==> src/rtl/booth_mult_seq.sv <==
// Sequential radix-4 Booth multiplier, signed or unsigned per operation, START/END_MULT handshake.
// Optional macro BOOTH_EARLY_TERM_EN: a zero operand completes with latency 1.
module booth_mult_seq #(
  parameter int tamano = 8
) (
  input  logic                  CLOCK,
  input  logic                  RESET,
  input  logic                  START,
  input  logic                  SIGNED_MODE,
  input  logic [tamano-1:0]     A,
  input  logic [tamano-1:0]     B,
  output logic [2*tamano-1:0]   S,
  output logic                  END_MULT,
  output logic                  BUSY
);

  localparam int XW = tamano + 2;
  localparam int PW = tamano + 3;
  localparam int AW = 2*tamano + 4;
  localparam int CW = $clog2(tamano/2 + 2);
  localparam logic [CW-1:0] LAST_S = CW'(tamano/2 - 1);
  localparam logic [CW-1:0] LAST_U = CW'(tamano/2);

  typedef enum logic [1:0] {IDLE, CALC, FIN} state_t;

  state_t              state;
  logic [XW-1:0]       mcand;
  logic [XW:0]         mplier;
  logic [AW-1:0]       acc;
  logic [CW-1:0]       count;
  logic                mode;

  logic [XW-1:0]       a_ext;
  logic [XW-1:0]       b_ext;
  logic [PW-1:0]       mcand_w;
  logic [PW-1:0]       pp;
  logic [AW-1:0]       acc_shr;
  logic [AW-1:0]       acc_next;
  logic [2*tamano-1:0] result;
  logic                last;

  always_comb begin
    a_ext   = {{2{SIGNED_MODE & A[tamano-1]}}, A};
    b_ext   = {{2{SIGNED_MODE & B[tamano-1]}}, B};
    mcand_w = {mcand[XW-1], mcand};
    case (mplier[2:0])
      3'b001, 3'b010: pp = mcand_w;
      3'b011:         pp = {mcand_w[PW-2:0], 1'b0};
      3'b100:         pp = '0 - {mcand_w[PW-2:0], 1'b0};
      3'b101, 3'b110: pp = '0 - mcand_w;
      default:        pp = '0;
    endcase
    // Shift-then-add at weight 2^(tamano+1) leaves the product scaled by
    // 2^(tamano+3-2N): x8 with N=tamano/2 digits, x2 with the extra unsigned digit.
    acc_shr  = $signed(acc) >>> 2;
    acc_next = acc_shr + {pp, {(tamano+1){1'b0}}};
    result   = mode ? acc_next[2*tamano+2:3] : acc_next[2*tamano:1];
    last     = (count == (mode ? LAST_S : LAST_U));
  end

  always_ff @(posedge CLOCK or negedge RESET) begin
    if (!RESET) begin
      state    <= IDLE;
      mcand    <= '0;
      mplier   <= '0;
      acc      <= '0;
      count    <= '0;
      mode     <= 1'b0;
      S        <= '0;
      END_MULT <= 1'b0;
      BUSY     <= 1'b0;
    end else begin
      case (state)
        IDLE: begin
          if (START) begin
            mcand  <= a_ext;
            mplier <= {b_ext, 1'b0};
            acc    <= '0;
            count  <= '0;
            mode   <= SIGNED_MODE;
            BUSY   <= 1'b1;
            state  <= CALC;
`ifdef BOOTH_EARLY_TERM_EN
            // Zero operand: one CALC pass with a zero multiplicand finishes on the next edge.
            if (A == '0 || B == '0) begin
              mcand <= '0;
              count <= SIGNED_MODE ? LAST_S : LAST_U;
            end
`endif
          end
        end
        CALC: begin
          acc    <= acc_next;
          mplier <= $signed(mplier) >>> 2;
          count  <= count + CW'(1);
          if (last) begin
            S        <= result;
            END_MULT <= 1'b1;
            state    <= FIN;
          end
        end
        FIN: begin
          END_MULT <= 1'b0;
          BUSY     <= 1'b0;
          state    <= IDLE;
        end
        default: state <= IDLE;
      endcase
    end
  end

endmodule

==> config.mk <==
export PLATFORM = asap7
export DESIGN_NAME = booth_mult_seq
export DESIGN_NICKNAME = d
export VERILOG_FILES = /design/src/rtl/booth_mult_seq.sv
export SDC_FILE = /design/constraint.sdc
export NUM_CORES = 1
export LEC_CHECK = 0
export ABC_CLOCK_PERIOD_IN_PS = 390
export CAP_MARGIN = 5
export CORE_MARGIN = 1.5
export CORE_UTILIZATION = 47
export CORNER = BC
export DETAILED_ROUTE_END_ITERATION = 6
export DONT_BUFFER_PORTS = 1
export MAX_ROUTING_LAYER = M5
export PLACE_DENSITY_LB_ADDON = 0.12
export SLEW_MARGIN = 20
export SYNTH_ARGS = -nofsm -noshare
export SYNTH_HDL_FRONTEND = slang
export SYNTH_SLANG_ARGS = --single-unit
==> constraint.sdc <==
# times in ps, capacitances in fF
create_clock -name CLOCK -period 390 [get_ports CLOCK]
set_input_delay 39 -clock CLOCK [delete_from_list [all_inputs] [get_ports CLOCK]]
set_output_delay 39 -clock CLOCK [all_outputs]
set_load 2 [all_outputs]
==> impl_metrics.tcl <==
set metrics [dict create \
    yosys.area.top_type_share_pct 38.2 \
    initialDrtViolationCount 147 \
    slew_viol_final 0 \
    period_share_pct 92.4 \
    hold_class "in -> reg" \
    grt_max_degree 62 \
    clkTransAtPathRegs_ps 16 \
    cp-endpoint "acc[18]" \
    synth-simple-area-share_pct 18.8 \
    finalSetupViolations 0 \
    tns_ps 0 \
    crit_family "simple AND/OR/NAND/NOR gates" \
    ctsResizeCount 0 \
    synth-compound-area-share_pct 27.9 \
    clk-insertion-delay-late_ps 46 \
    status "completed" \
    globalplace.congestion 0.560 \
    yosysSeqAreaShare_pct 38.2 \
    r2r_start "mplier[1]" \
    drive_gt1_share_pct 25.8 \
    crit_chain "BUFx3, OR2x2, OA211x2, OA211x2, AND3x2, OR4x1, AND4x2, AOI211x1, OR5x1, AND4x2, XOR2x1, AO32x2" \
    grt_pass1_vias 3787 \
    timing.max_cap.violations 0 \
    clock.fmax_mhz 2770 \
    cts_root_buf "BUFx4" \
    avgSynthCellArea_um2 0.138 \
    core_area_um2 125 \
    first_pass_iters 3 \
    rr_worst_depth 12 \
    synth-seq-cells 61 \
    grt_setup_unrepaired "false" \
    grt.total_usage_pct 8.78 \
    worstMarginPinSlew_ps 199 \
    overflow 0 \
    htree_num_levels 3 \
    synth_area_leaders "DFFASRHQNx1 (38%), AO21x1 (5.5%), OA211x2 (5.0%)" \
    synth_comb_area_leader "compound AO/OA/AOI/OAI gates" \
    ctsLongestPathBuffers 2 \
    ys_warn_count 1 \
    start_util_pct 48.4 \
    cp_slowest_cell "DFFASRHQNx1" \
    grt_pass1_wl_um 1820 \
    worst-path-buf-inv 1 \
    io_pins 38 \
    cts_tree "done" \
    relSlewSlack_pct 37.8 \
    drc 0 \
    r2r-end "acc[18]" \
    cp.depth 12 \
    die_area_um2 206 \
    crit_path_end_kind "flip-flop" \
    synthTopCellsByCount "DFFASRHQNx1 (61), INVx1 (56), AO21x1 (38), NAND2x1 (27), OA211x2 (26)" \
    cp.arrival_ps 393 \
    vias_per_cell 7.06 \
    async_flop_share_pct 100 \
    io_buffer_count 0 \
    fin_nets 523 \
    crit_type "reg -> reg" \
    wl_per_cell_um 1.89 \
    die_w_um 14.3 \
    synth_top_cell_by_area "DFFASRHQNx1" \
    syn-cell-area_um2 60.5 \
    finalCriticalPeriod_ps 361 \
    crit_path_start_kind "flip-flop" \
    crit_fanout 14 \
    ctsHoldBuffers 11 \
    die_height_um 14.3 \
    drt-total-wl_um 1110 \
    rrSetupSlack_ps 29 \
    rows 41 \
    synth-xor-area-share_pct 5.16 \
    synthAdderAreaFrac_pct 1.20 \
    skew_ps 2.76 \
    hold_viol 0 \
    synthFlopType "DFFASRHQNx1" \
    num_antenna_cells 0 \
    max_stage_delay_ps 71 \
    cp-startpoint "mplier[1]" \
    dp_hpwl_um 816 \
    post-synth-top-count-cell "DFFASRHQNx1" \
    clock_sinks 61 \
    cts-buffers-inserted 9 \
    syn2layout_area_growth_pct 10.2 \
    required_ps 422 \
    synthCells 438 \
    via_count 4157 \
    postCtsSetupBuffers 0 \
    synth_cell_types 47 \
    ant_nets 0 \
]
## layer usage
layer,global-route usage (%),vias to the layer above,wire [um]
M4,2.06,24,83
M2,16.2,2346,471
M5,2.41,0,33
M3,12.5,204,524
M7,-,-,0
M1,-,1583,-
M6,-,0,0
## worst min-delay path by stage
| stage | from | end | slack [ps] | depth (start not counted) |
|---|---|---|---|---|
| final | A[5] | mcand[5] | 4 | 2 |
| after global routing | A[5] | mcand[5] | 0.002 | 2 |
| after CTS | A[2] | mcand[2] | 2 | 2 |
| after detailed placement | RESET | acc[3] | 26 | 0 |
| after global placement | RESET | S[5] | 25 | 0 |
| after floorplan | RESET | BUSY | 22 | 0 |
## flip-flops by register name (all words and copies together), names as in the netlist
register,cells
acc,17
S,16
mplier,11
mcand,9
count,3
state,2
BUSY,1
END_MULT,1
mode,1
## layout make-up
| cell class | count | area (um^2) |
|---|---|---|
| Timing Repair Buffer | 22 | 1.74 |
| Tie cell | 61 | 2.67 |
| Multi-Input combinational cell | 289 | 32.1 |
| Fill cell | 668 | 58.3 |
| Clock inverter | 1 | 0.102 |
| Inverter | 58 | 2.60 |
| Sequential cell | 61 | 23.1 |
| Tap cell | 82 | 2.39 |
| Clock buffer | 15 | 1.94 |
## layout by cell type, fill, tap and decap left out, drive strengths merged
master and instances:
DFFASRHQN 61, TIEHI 61, INV 59, AO21 38, BUF 37, NAND2 27
OA211 26, NOR2 23, AOI21 19, AND3 14, XNOR2 14, OR2 13
OA21 13, OAI22 12, AND2 12, OR3 9, OAI21 9, AO32 9
OR4 7, AND4 7, AOI211 5, XOR2 5, MAJ 4, AOI22 4
AO221 3, NAND3 3, AO22 3, AOI221 2, NOR3 2, AND5 1
AO33 1, OA33 1, OR5 1, OA22 1, FA 1
## kinds of logic (layout without fill, tap and decap cells)
family / after synthesis / in the layout
buffers and inverters: 87 / 96
AND/OR/NAND/NOR: 119 / 119
XOR/XNOR: 19 / 19
adder cells (fa/ha/maj): 5 / 5
other: 1 / 61
AO/OA/AOI/OAI: 146 / 146
flip-flops: 61 / 61
## through the flow
stage                     instance area, um^2  hold WS, ps  utilization, %  std cells  worst slack (ps)
after floorplan                          63.1         22.1               -        498              70.9
after global placement                   63.7         25.0            51.0        560              38.3
after detailed placement                 63.7         25.6            51.0        560              35.5
after CTS                                66.5         2.21            53.3        587              31.6
after global routing                     66.7      0.00195            53.4        589              21.7
final                                    66.7         3.84            53.4        589              29.5
Power is left out: the tool's default activity adds up to more than one toggle a clock period on the data nets, which glitch-free logic cannot reach.
